**src/rtl/imm_ext_pkg.sv**
```systemverilog
// Shared mode encodings for the immediate-extension stage.
package imm_ext_pkg;

    localparam logic [1:0] MODE_SEXT     = 2'b00;
    localparam logic [1:0] MODE_ZEXT     = 2'b01;
    localparam logic [1:0] MODE_UPPER    = 2'b10;
    localparam logic [1:0] MODE_SEXT_SHL = 2'b11;

endpackage

```
**src/rtl/imm_ext_comb.sv**
```systemverilog
// Combinational immediate widening: imm/mode/shamt -> extended data plus truncation flag.
module imm_ext_comb
    import imm_ext_pkg::*;
#(
    parameter int unsigned IN_W    = 9,
    parameter int unsigned OUT_W   = 16,
    parameter int unsigned SHAMT_W = 2
) (
    input  logic [IN_W-1:0]    imm_i,
    input  logic [1:0]         mode_i,
    input  logic [SHAMT_W-1:0] shamt_i,
    output logic [OUT_W-1:0]   data_o,
    output logic               trunc_o
);

    localparam int unsigned MaxSh = (1 << SHAMT_W) - 1;
    localparam int unsigned WideW = OUT_W + MaxSh;

    logic [WideW-1:0] sext_w;
    logic [WideW-1:0] zext_w;
    logic [WideW-1:0] shl_w;

    always_comb begin
        sext_w = '0;
        zext_w = '0;
        for (int i = 0; i < int'(WideW); i++) begin
            if (i < int'(IN_W)) begin
                sext_w[i] = imm_i[i];
                zext_w[i] = imm_i[i];
            end else begin
                sext_w[i] = imm_i[IN_W-1];
            end
        end
        // Sign extension reaches past OUT_W so the dropped bits can be inspected after shifting.
        shl_w = sext_w << shamt_i;
    end

    always_comb begin
        data_o  = '0;
        trunc_o = 1'b0;
        case (mode_i)
            MODE_SEXT:  data_o = sext_w[OUT_W-1:0];
            MODE_ZEXT:  data_o = zext_w[OUT_W-1:0];
            MODE_UPPER: data_o = zext_w[OUT_W-1:0] << (OUT_W - IN_W);
            default: begin
                data_o  = shl_w[OUT_W-1:0];
                trunc_o = (shl_w[WideW-1:OUT_W] != {MaxSh{shl_w[OUT_W-1]}}) ||
                          (shl_w[OUT_W-1] != imm_i[IN_W-1]);
            end
        endcase
    end

endmodule

```
**src/rtl/imm_ext_pipe.sv**
```systemverilog
// Immediate-extension stage: combinational widening registered behind a 2-entry skid buffer.
module imm_ext_pipe
    import imm_ext_pkg::*;
#(
    parameter int unsigned IN_W    = 9,
    parameter int unsigned OUT_W   = 16,
    parameter int unsigned SHAMT_W = 2,
    parameter int unsigned TAG_W   = 4
) (
    input  logic               clk,
    input  logic               rst_n,
    input  logic               in_valid,
    output logic               in_ready,
    input  logic [IN_W-1:0]    in_imm,
    input  logic [1:0]         in_mode,
    input  logic [SHAMT_W-1:0] in_shamt,
    input  logic [TAG_W-1:0]   in_tag,
    output logic               out_valid,
    input  logic               out_ready,
    output logic [OUT_W-1:0]   out_data,
    output logic               out_trunc,
    output logic [TAG_W-1:0]   out_tag
);

    if (IN_W > OUT_W || IN_W < 2) begin : g_bad_width
        $error("imm_ext_pipe: IN_W must be in 2..OUT_W");
    end

    logic [OUT_W-1:0] new_data;
    logic             new_trunc;

    imm_ext_comb #(
        .IN_W    (IN_W),
        .OUT_W   (OUT_W),
        .SHAMT_W (SHAMT_W)
    ) u_comb (
        .imm_i   (in_imm),
        .mode_i  (in_mode),
        .shamt_i (in_shamt),
        .data_o  (new_data),
        .trunc_o (new_trunc)
    );

    logic             main_v_q, main_v_d, skid_v_q, skid_v_d;
    logic [OUT_W-1:0] main_data_q, main_data_d, skid_data_q, skid_data_d;
    logic             main_trunc_q, main_trunc_d, skid_trunc_q, skid_trunc_d;
    logic [TAG_W-1:0] main_tag_q, main_tag_d, skid_tag_q, skid_tag_d;
    logic             accept, pop;

    assign accept = in_valid & ~skid_v_q;
    assign pop    = main_v_q & out_ready;

    always_comb begin
        main_v_d     = main_v_q;
        main_data_d  = main_data_q;
        main_trunc_d = main_trunc_q;
        main_tag_d   = main_tag_q;
        skid_v_d     = skid_v_q;
        skid_data_d  = skid_data_q;
        skid_trunc_d = skid_trunc_q;
        skid_tag_d   = skid_tag_q;
        if (!skid_v_q) begin
            if (accept && (!main_v_q || pop)) begin
                main_v_d     = 1'b1;
                main_data_d  = new_data;
                main_trunc_d = new_trunc;
                main_tag_d   = in_tag;
            end else if (accept) begin
                skid_v_d     = 1'b1;
                skid_data_d  = new_data;
                skid_trunc_d = new_trunc;
                skid_tag_d   = in_tag;
            end else if (pop) begin
                main_v_d = 1'b0;
            end
        end else if (pop) begin
            // Skid refills main directly, so main stays valid and order is preserved.
            skid_v_d     = 1'b0;
            main_data_d  = skid_data_q;
            main_trunc_d = skid_trunc_q;
            main_tag_d   = skid_tag_q;
        end
    end

    always_ff @(posedge clk) begin
        if (!rst_n) begin
            main_v_q     <= 1'b0;
            main_data_q  <= '0;
            main_trunc_q <= 1'b0;
            main_tag_q   <= '0;
            skid_v_q     <= 1'b0;
            skid_data_q  <= '0;
            skid_trunc_q <= 1'b0;
            skid_tag_q   <= '0;
        end else begin
            main_v_q     <= main_v_d;
            main_data_q  <= main_data_d;
            main_trunc_q <= main_trunc_d;
            main_tag_q   <= main_tag_d;
            skid_v_q     <= skid_v_d;
            skid_data_q  <= skid_data_d;
            skid_trunc_q <= skid_trunc_d;
            skid_tag_q   <= skid_tag_d;
        end
    end

    assign in_ready  = ~skid_v_q;
    assign out_valid = main_v_q;
    assign out_data  = main_data_q;
    assign out_trunc = main_trunc_q;
    assign out_tag   = main_tag_q;

endmodule

```
**config.mk**
```make
export PLATFORM = asap7
export DESIGN_NAME = imm_ext_pipe
export DESIGN_NICKNAME = d
export VERILOG_FILES = /design/src/rtl/imm_ext_pkg.sv /design/src/rtl/imm_ext_comb.sv /design/src/rtl/imm_ext_pipe.sv
export SDC_FILE = /design/constraint.sdc
export NUM_CORES = 1
export LEC_CHECK = 0
export BUFFER_PORTS_ARGS = -buffer_cell BUFx2_ASAP7_75t_R
export CAP_MARGIN = 20
export CELL_PAD_IN_SITES_DETAIL_PLACEMENT = 0
export CELL_PAD_IN_SITES_GLOBAL_PLACEMENT = 1
export CORE_UTILIZATION = 50
export CORNER = TC
export CTS_BUF_LIST = BUFx8_ASAP7_75t_R
export DETAILED_ROUTE_END_ITERATION = 10
export GPL_TIMING_DRIVEN = 1
export PLACE_DENSITY_LB_ADDON = 0.1
export SLEW_MARGIN = 0
export SYNTH_ARGS = -nofsm -noshare
export SYNTH_HDL_FRONTEND = slang
export SYNTH_HIERARCHICAL = 1
export SYNTH_MINIMUM_KEEP_SIZE = 0
export SYNTH_SLANG_ARGS = --single-unit
```
**constraint.sdc**
```tcl
# times in ps, capacitances in fF
create_clock -name clk -period 520 [get_ports clk]
set_clock_uncertainty 15 [all_clocks]
set_input_delay 52 -clock clk [delete_from_list [all_inputs] [get_ports clk]]
set_output_delay 52 -clock clk [all_outputs]
set_load 3 [all_outputs]
```
==> summary.txt, run 1 <==
Timing
  – Slew @ Worst Pin: between 200 and 250 ps
  – Clock period minus worst slack: about 340 ps
  – Achievable clock frequency: between 2000 and 3000 MHz
  – Slew Limit Fails: 0
  – Relative slew slack: between 30% and 40%
  – Crit share post-route: between 60 and 70%
  – Final worst slack: roughly 180 ps
  – Setup tns final: 0 ps
  – RSZ-0062 raised after global routing: no
  – Final hold viol count: 0
  – Endpoints failing setup: 0

Pwr
  – Pwr/cell area: roughly 5900 nW/µm²
  – Leakage power: around 37 nW
  – Worst vdd ir: 1.55 mV

Cells and area
  – Fraction of layout instances using a drive strength above 1: 51.1%
  – Design Area, Final: slightly above 40 µm²
  – Area Overhead vs Synth: 9.99%
  – Final nets: about 350
  – N_diodes: 0

Routing
  – First-pass DRT Iterations: 4
  – Routed len/inst: 1.54 µm
  – Drt total wl: about 600 µm
  – Avg Vias per Cell: around 6.3
  – DRT iter0 DRCs: 75
  – # DRC: 0
  – Antenna viol nets, final: 0
  – Routed vias: between 2,000 and 2,500

Global routing
  – Vias in the first global route: about 2,200
  – Largest net degree at the start of global routing: 45
  – Grt total ovfl: 0
  – First-pass GRT wire length: ~1000 µm
  – Tot GR Track Use: 6.73%

Critical path
  – Slowest stage delay, CP: between 90 and 100 ps
  – Critical path launch point: skid_v_q
  – R2r startpoint: skid_v_q
  – Setup crit start kind: register
  – WS Path Type: register to register
  – FF-to-FF End: out_data[5]
  – Worst Path Max Fanout: 42
  – Reg2reg setup slack: about 180 ps
  – CP top delay family: compound AO/OA/AOI/OAI gates
  – Worst EP arrival: 359 ps
  – Worst endpoint required time: around 540 ps
  – Critical Path Sink Type: register
  – Worst Reg2Reg Path Length in Cells: 4
  – CP max-delay cell: AO22x2
  – CP bufs+invs: 0
  – CP Cell Sequence: NAND2x2, AO22x2, AND2x2, OA21x2

Place
  – Hpwl dp: 421 µm
  – Placer Congestion: 0.501
  – Worst Setup Slack post-DPL: 186 ps
  – IO buf count: 43
  – Dpl cell area: ~40 µm²

Clock tree
  – Num CTS Buffers: 5
  – Clock latency on the worst-skew pair: approximately 48 ps
  – CTS tree: done
  – Number of gates resized after CTS: 0
  – Clk sinks: 44
  – H-tree Lvls: 2
  – Clk pin slew, worst setup/hold paths: between 15 and 20 ps
  – Deepest clock path buffer count: 2
  – Clk Tree Root Cell: BUFx8
  – Setup Fix Bufs, Post-CTS: 0
  – Post-CTS Hold Fix Bufs: 0

Yosys
  – Cell taking the most area after synthesis: DFFHQNx1
  – Largest family of logic cells by synthesized area: compound AO/OA/AOI/OAI gates
  – #FFs+latches synth: 44
  – Syn Std Cell Area: 37.5 µm²
  – Syn_area_per_cell: about 0.13 µm²
  – Synth top area share: about a third
  – Sequential share of the synthesized area: between 30% and 40%
  – Adder-Cell Fraction of Synth Area: 0%
  – Simple-gate area share of the yosys netlist: 25.5%
  – Unique cell type count in the Yosys netlist: 30
  – Cell count after synthesis: around 300
  – Synth warn: 33
  – Syn_nets: about 320
  – Post-synthesis xor/xnor area fraction: 0%
  – Compound-Gate Fraction of Synth Area: between 20% and 30%
  – Top post-synthesis cells by area: DFFHQNx1 34%, OA21x2 12%, NAND2x1 9.8%

Floorplan
  – IO Pins: 44
  – Core Region: around 72 µm²
  – Die X: roughly 11 µm
  – Row count: 31
  – Initial core utilization: 52.2%
  – Die height: 10.7 µm
  – Die area: 114 µm²

Hold path
  – Worst Hold Path EP: out_valid
  – Hold depth: 3
  – Worst hold path type: input pin to register
  – Hold path startpoint: in_valid

Outcome
  – Status: complete, no violations

Flow run
  – Maxcap violations: 0
[kinds of logic after synthesis]
group	after synthesis
simple gates	102
compound gates	100
buf+inv	51
other cells	1
flops	44
[cell usage in the layout (no fill, tap or decap), types with 2 or more instances in the layout]
cell,synthesis,final
AND2x2,23,23
AO222x2,5,5
AO211x2,2,2
AO21x1,18,18
INVx1,27,27
BUFx8,0,6
AO22x1,4,4
AO21x2,2,2
OA211x2,22,22
AND2x4,9,9
NAND2x1,42,42
INVx3,1,2
AND3x2,2,2
NOR2x1,21,21
DFFHQNx1,44,43
OA21x2,43,43
BUFx3,3,2
BUFx2,9,43
[per-stage QoR]
step,std cells,hold slack [ps],total power [mW],utilization [%]
global route,391,14.8,0.253,57.4
finish,391,14.6,0.245,57.4
floorplan,298,44.2,0.166,-
global placement,383,60.0,0.172,55.7
CTS,391,13.7,0.247,57.4
detailed placement,383,61.0,0.172,55.7
[cells in the mapped netlist]
cell type  count
AND2x4         9
OR3x1          1
AO221x2        1
INVx2          1
AO222x2        5
AO22x1         4
DFFHQNx1      44
AO21x1        18
AND3x1         1
AO21x2         2
BUFx6f         8
AND2x2        23
OR2x2          1
NOR2x1        21
OA21x2        43
AO221x1        1
AND4x1         1
NAND2x2        1
OA211x2       22
BUFx12f        2
AO22x2         1
BUFx2          9
AO211x2        2
AOI21x1        1
INVx1         27
AND3x2         2
INVx3          1
BUFx3          3
NAND2x1       42
TIELOx1        1
[layout make-up]
class                   instances  area (µm²)
fillers                       425        30.6
multi-input cells             202        20.7
inverters                      29        1.31
clock buffers                   6        1.05
repair buffers                 45        3.31
clock inverters                 2       0.175
tie cells                       1      0.0437
flip-flops and latches         44        12.8
well taps                      62        1.81
[report_power, final]
part / switching, mW / internal (mW) / total (mW)
Combinational: 0.0291 / 0.0278 / 0.0570
Clock: 0.0354 / 0.0412 / 0.0766
Sequential: 0.00309 / 0.108 / 0.111
[tightest hold or removal path, stage by stage]
cell	delay (ps)
BUFx2	17
NAND2x2	11
AOI21x1	10
[worst max-delay path by stage]
| stage | endpoint | slack, ps | cells past startpoint |
|---|---|---|---|
| after CTS | out_data[5] | 190 | 4 |
| after detailed placement | out_data[5] | 186 | 4 |
| final | out_data[5] | 183 | 4 |
| after floorplan | out_data[7] | 261 | 9 |
| after global routing | out_data[5] | 176 | 4 |
| after global placement | out_data[5] | 191 | 4 |
[layer usage]
| layer | GRT usage [%] | up-vias | wire length (µm) |
|---|---|---|---|
| M1 | - | 1054 | - |
| M2 | 18.4 | 1303 | 301 |
| M3 | 10.2 | 96 | 233 |
| M4 | 2.74 | 21 | 49 |
| M5 | 1.99 | 0 | 18 |
| M6 | 0 | 0 | 0 |
| M7 | 0 | - | 0 |
[flip-flops by register name, summed over array words and instances, names as in the netlist]
register	count
out_data	16
skid_data_q	16
out_tag	4
skid_tag_q	4
out_trunc	1
out_valid	1
skid_trunc_q	1
skid_v_q	1
Power figures use the tool's default switching activity.
==> run 2, diff against run 1 <==
ABC_AREA = 1   (was unset)
CORE_UTILIZATION = 47   (was 50)
clock period = 330 ps   (was 520 ps; I/O delays follow)
==> run 2 against run 1 <==
Hold slack got worse by 3.7 ps. Register-to-register slack got worse by 110 ps. Core utilization fell by 2.9 points. Synthesized cell count rose by 21%. Critical path type unchanged.
==> summary.txt, run 2 <==
Outcome
  – Status: complete, no violations

Timing
  – Relative slew slack: 65.8%
  – Clock period minus worst slack: ~250 ps
  – Slew @ Worst Pin: between 100 and 150 ps
  – Crit share post-route: approximately 77%
  – Slew Limit Fails: 0
  – Final hold viol count: 0
  – Achievable clock frequency: 3960 MHz
  – RSZ-0062 raised after global routing: no
  – Endpoints failing setup: 0
  – Setup tns final: 0 ps

Yosys
  – Cell count after synthesis: between 300 and 400
  – Compound-Gate Fraction of Synth Area: ~22%
  – Synth top area share: ~29%
  – Unique cell type count in the Yosys netlist: 23
  – Post-synth top cells: 68 x OAI21x1, 55 x NAND2x1, 44 x DFFHQNx1
  – Most common cell in the netlist: OAI21x1
  – Sequential share of the synthesized area: 28.8%
  – Largest family of logic cells by synthesized area: simple AND/OR/NAND/NOR gates
  – #FFs+latches synth: 44
  – Syn_nets: around 380
  – Fraction of registers with async set/reset: 0%
  – Simple-gate area share of the yosys netlist: ~40%
  – Synth warn: 33
  – Post-synthesis xor/xnor area fraction: 0%
  – Top post-synthesis cells by area: DFFHQNx1 29%, OAI21x1 18%, NAND2x1 11%
  – Syn_area_per_cell: between 0.1 and 0.15 µm²
  – Adder-Cell Fraction of Synth Area: 0%
  – Syn Std Cell Area: 44.5 µm²
  – Cell taking the most area after synthesis: DFFHQNx1
  – Top_reg_cell synth: DFFHQNx1

Floorplan
  – Initial core utilization: about 49%
  – IO Pins: 44
  – Die height: about 12 µm
  – Row count: 35
  – Core Region: 91.3 µm²
  – Die area: roughly 140 µm²
  – Die X: around 12 µm

Routing
  – Routed len/inst: about 1.5 µm
  – Avg Vias per Cell: 5.74
  – First-pass DRT Iterations: 3
  – Routed vias: roughly 2,700
  – Antenna viol nets, final: 0
  – DRT iter0 DRCs: 53
  – # DRC: 0
  – Drt total wl: ~700 µm

Cells and area
  – Area taken by multi-input logic gates: ~28 µm²
  – Most frequent cells in the layout: 68 x OAI21x1, 55 x NAND2x1, 48 x BUFx2
  – Final nets: 420
  – N_diodes: 0
  – FF+latch area: approximately 13 µm²
  – Fraction of layout instances using a drive strength above 1: 34.0%
  – Commonest non-fill, non-tap cell in the layout: OAI21x1
  – Area Overhead vs Synth: 11.9%
  – Core Util, Final: a little over half
  – Fill count: 542

Critical path
  – Critical Path Sink Type: register
  – Worst Path Max Fanout: 39
  – Worst endpoint required time: between 300 and 400 ps
  – Worst EP arrival: ~270 ps
  – Setup crit start kind: register
  – WS Path Type: register to register

Pwr
  – Leakage power: about 39 nW
  – Worst vdd ir: between 3 and 4 mV
  – Pwr/cell area: 8870 nW/µm²

Global routing
  – GR Util M3: a little under an eighth
  – First-pass GRT wire length: 1190 µm
  – M2 usage: between 15 and 20%
  – Vias in the first global route: 2,654
  – Grt total ovfl: 0
  – GRT Max-Usage Layer: M2
  – Global Route M4 Usage: 2.00%
  – Largest net degree at the start of global routing: 45
  – Tot GR Track Use: about 6.5%

Clock tree
  – Number of gates resized after CTS: 0
  – Clock latency on the worst-skew pair: 48 ps
  – Clk pin slew, worst setup/hold paths: about 17 ps
  – CTS tree: done
  – Clk sinks: 44
  – H-tree Lvls: 2
  – Num CTS Buffers: 5
  – Deepest clock path buffer count: 2
  – Clk Tree Root Cell: BUFx8

Place
  – IO buf count: 43
  – Placer Congestion: between 0.5 and 0.6
  – Hpwl dp: around 520 µm

Flow run
  – Maxcap violations: 0

Hold path
  – Worst hold path type: input pin to register
run 2: path summary, 6_finish.rpt:
kind,start,endpoint,slack (ps),depth (start not counted)
max,out_valid,out_trunc,77,6
min,in_tag[3],skid_tag_q[3],11,4
max reg2reg,out_valid,out_trunc,77,6
min reg2reg,out_data[15],out_data[15],54,2
run 2: where the power goes:
part           switching, mW  leakage (nW)  total (mW)  internal (mW)
Sequential           0.00764          9.90       0.181          0.174
Clock                 0.0524          1.75       0.126         0.0731
Combinational         0.0774          27.8       0.135         0.0572
Total                  0.138          39.4       0.441          0.304
run 2: logic make-up (layout without fill, tap and decap cells):
family,after synthesis,in the layout
AOI/OAI and AO/OA,84,84
buffers and inverters,60,100
DFF,44,44
other,1,1
and+or+nand+nor,171,171
run 2: worst max-delay path, stage by stage (launching register included):
cell	delay [ps]
DFFHQNx1	66
INVx2	16
NAND2x1	18
OAI21x1	24
BUFx6f	43
AND2x2	39
NOR2x2	10
run 2: area by class of cell:
| type | instances | share of cell area [%] |
|---|---|---|
| inverters | 37 | 3.31 |
| clock buffers | 7 | 2.46 |
| repair buffers | 55 | 8.84 |
| flip-flops and latches | 44 | 25.8 |
| well taps | 70 | 4.10 |
| multi-input cells | 255 | 55.3 |
| clock inverters | 1 | 0.146 |
| tie cells | 1 | 0.0878 |
run 2: metrics by stage:
stage / hold slack, ps / instances / setup slack [ps] / power (mW) / cell area (µm²)
global route: 11.4 / 470 / 69.0 / 0.457 / 49.8
floorplan: 24.5 / 360 / 85.9 / 0.303 / 44.5
detailed placement: 46.8 / 457 / 51.4 / 0.322 / 48.1
CTS: 9.95 / 470 / 72.5 / 0.446 / 49.8
global placement: 46.3 / 457 / 56.3 / 0.321 / 48.1
finish: 10.9 / 470 / 77.2 / 0.441 / 49.8
run 2: timing repair:
| action | in CTS | in global routing |
|---|---|---|
| setup buffers | 0 | 0 |
| setup endpoints to repair | 0 | 0 |
| hold buffers | 5 | 0 |
| hold endpoints to repair | 5 | 0 |
run 2: per-layer routing:
layer / vias up / wire length, µm
M1: 1187 / -
M2: 1408 / 322
M3: 82 / 298
M4: 20 / 47
M5: 0 / 18
M6: 0 / 0
M7: - / 0
==> run 3, diff against run 2 <==
CORE_UTILIZATION = 43   (was 47)
clock period = 202 ps   (was 330 ps; I/O delays follow)
==> run 3 against run 2 <==
Critical path type unchanged. Non-clock buffer count rose by 42. The run now ends with negative hold slack, negative setup slack unresolved. Clock power up 50%. Power is 72% higher.
==> summary.txt, run 3 (synthesis results as in run 2) <==
Outcome
  – Status: finished, violations left
  – Violated checks: negative hold slack, negative setup slack

Critical path
  – Worst setup endpoint: out_data[4]
  – Worst EP arrival: between 200 and 300 ps
  – Critical Path Sink Type: register
  – CP bufs+invs: 1
  – Critical path launch point: skid_v_q
  – CP max-delay cell: DFFHQNx2
  – Worst Reg2Reg Path Length in Cells: 5
  – CP Cell Sequence: BUFx10, NAND2x2, OAI21x1, OAI21x1, NOR2x2
  – Worst path depth: 5
  – Worst endpoint required time: 231 ps
  – CP dominant cell by count: OAI21x1
  – Slowest stage delay, CP: between 70 and 80 ps
  – WS Path Type: register to register
  – CP top delay family: flip-flops
  – Reg2reg setup slack: -31 ps
  – Setup crit start kind: register
  – R2r startpoint: skid_v_q
  – Worst Path Max Fanout: 25
  – FF-to-FF End: out_data[4]

Global routing
  – Vias in the first global route: approximately 2,900
  – Largest net degree at the start of global routing: 26
  – Tot GR Track Use: under 10%
  – Grt total ovfl: 0
  – First-pass GRT wire length: between 1000 and 1500 µm

Place
  – IO buf count: 43
  – Dpl cell area: ~51 µm²
  – Placed Instances: 482
  – Hpwl dp: about 550 µm
  – Placer Congestion: ~0.5

Pwr
  – Pwr/cell area: approximately 13,000 nW/µm²
  – Total power: around 0.76 mW
  – Worst vdd ir: roughly 6.6 mV
  – Leakage power: about 54 nW

Clock tree
  – Deepest clock path buffer count: 2
  – Clk Tree Root Cell: BUFx8
  – Clk sinks: 44
  – CTS tree: done
  – Num CTS Buffers: 5
  – Clk pin slew, worst setup/hold paths: between 15 and 20 ps
  – H-tree Lvls: 2
  – Clock latency on the worst-skew pair: between 40 and 50 ps

Cells and area
  – Core Util, Final: 57.2%
  – Fill count: 560
  – Commonest non-fill, non-tap cell in the layout: OAI21x1
  – Design Area, Final: 57.7 µm²
  – Most frequent cells in the layout: 68 x OAI21x1, 52 x BUFx2, 43 x NAND2x1, 43 x DFFHQNx1, 41 x AND2x4
  – N_diodes: 0
  – Cell Count, Final, Fillers Out: about 520
  – Fraction of layout instances using a drive strength above 1: a little over two fifths
  – Area Overhead vs Synth: 29.8%
  – Final nets: about 460

Routing
  – # DRC: 0
  – M4 wire len: 51 µm
  – Antenna viol nets, final: 0
  – Avg Vias per Cell: about 5.7
  – Routed len/inst: around 1.5 µm
  – Routed vias: about 2,900
  – First-pass DRT Iterations: 3
  – M2 wire length: 349 µm
  – M3 WL: around 380 µm
  – DRT iter0 DRCs: 49
  – Drt total wl: ~800 µm

Timing
  – Min Hold Slack: -0.0104 ps
  – Endpoints failing setup: 45
  – RSZ-0062 raised after global routing: yes
  – Final worst slack: -31.1 ps
  – Clock period minus worst slack: between 200 and 250 ps
  – Final hold viol count: 1
  – Relative slew slack: about three quarters
  – Slew Limit Fails: 0
  – Slew @ Worst Pin: between 80 and 90 ps
  – Crit share post-route: 115%
  – Achievable clock frequency: approximately 4300 MHz

Floorplan
  – Die height: around 12 µm
  – Die area: around 150 µm²
  – Row count: 37
  – Initial core utilization: between 40% and 50%
  – IO Pins: 44
  – Die X: 12.2 µm
  – Core Region: approximately 100 µm²

Flow run
  – Maxcap violations: 0

Hold path
  – Worst hold path type: input pin to register
==> run 3: final cells by class <==
cell class / count / area, µm² / share of cell area (%)
well taps: 74 / 2.16 / 3.74
tie cells: 1 / 0.0437 / 0.0758
inverters: 37 / 1.65 / 2.85
multi-input cells: 255 / 29.5 / 51.1
repair buffers: 97 / 10.4 / 18.0
clock buffers: 6 / 1.05 / 1.82
flip-flops and latches: 44 / 12.8 / 22.2
clock inverters: 2 / 0.0875 / 0.152
==> run 3: worst min-delay path by stage <==
stage	start	end	slack [ps]	cells past startpoint
finish	out_ready	skid_v_q	-0.01	4
global route	out_ready	skid_v_q	0.4	4
CTS	out_ready	skid_v_q	0.3	4
detailed placement	in_tag[1]	skid_tag_q[1]	33	3
global placement	in_tag[0]	skid_tag_q[0]	33	3
floorplan	in_tag[3]	skid_tag_q[3]	12	2
==> run 3: metal layers <==
| layer | track usage, % | part of all wire (%) | up-vias |
|---|---|---|---|
| M1 | - | - | 1271 |
| M2 | 17.5 | 44 | 1554 |
| M3 | 13.6 | 47 | 92 |
| M4 | 1.90 | 6.4 | 19 |
| M5 | 1.74 | 2.3 | 0 |
| M6 | 0 | 0 | 0 |
| M7 | 0 | 0 | - |
==> run 3: power by group <==
group	internal (mW)	switching, mW
Clock	0.103	0.0859
Combinational	0.133	0.140
Sequential	0.284	0.0141
==> run 3: worst reg2reg max path: stages (launching register included) <==
cell and delay [ps]:
DFFHQNx2 77, BUFx10 40, NAND2x2 47, OAI21x1 15, OAI21x1 23, NOR2x2 12
==> run 3: timing repair <==
item / CTS / global route
pin swaps: 17 / 14
setup buffers: 8 / 4
hold buffers: 11 / 0
resized for setup: 57 / 21
setup endpoints to repair: 44 / 45
gates cloned: 8 / 0
hold endpoints to repair: 9 / 0
==> run 3: per-stage QoR <==
step,setup slack [ps],TNS (ps)
floorplan,-40.8,-1366
global placement,-32.5,-966
detailed placement,-33.6,-1000
CTS,-24.3,-933
global route,-37.4,-1353
finish,-31.1,-1088
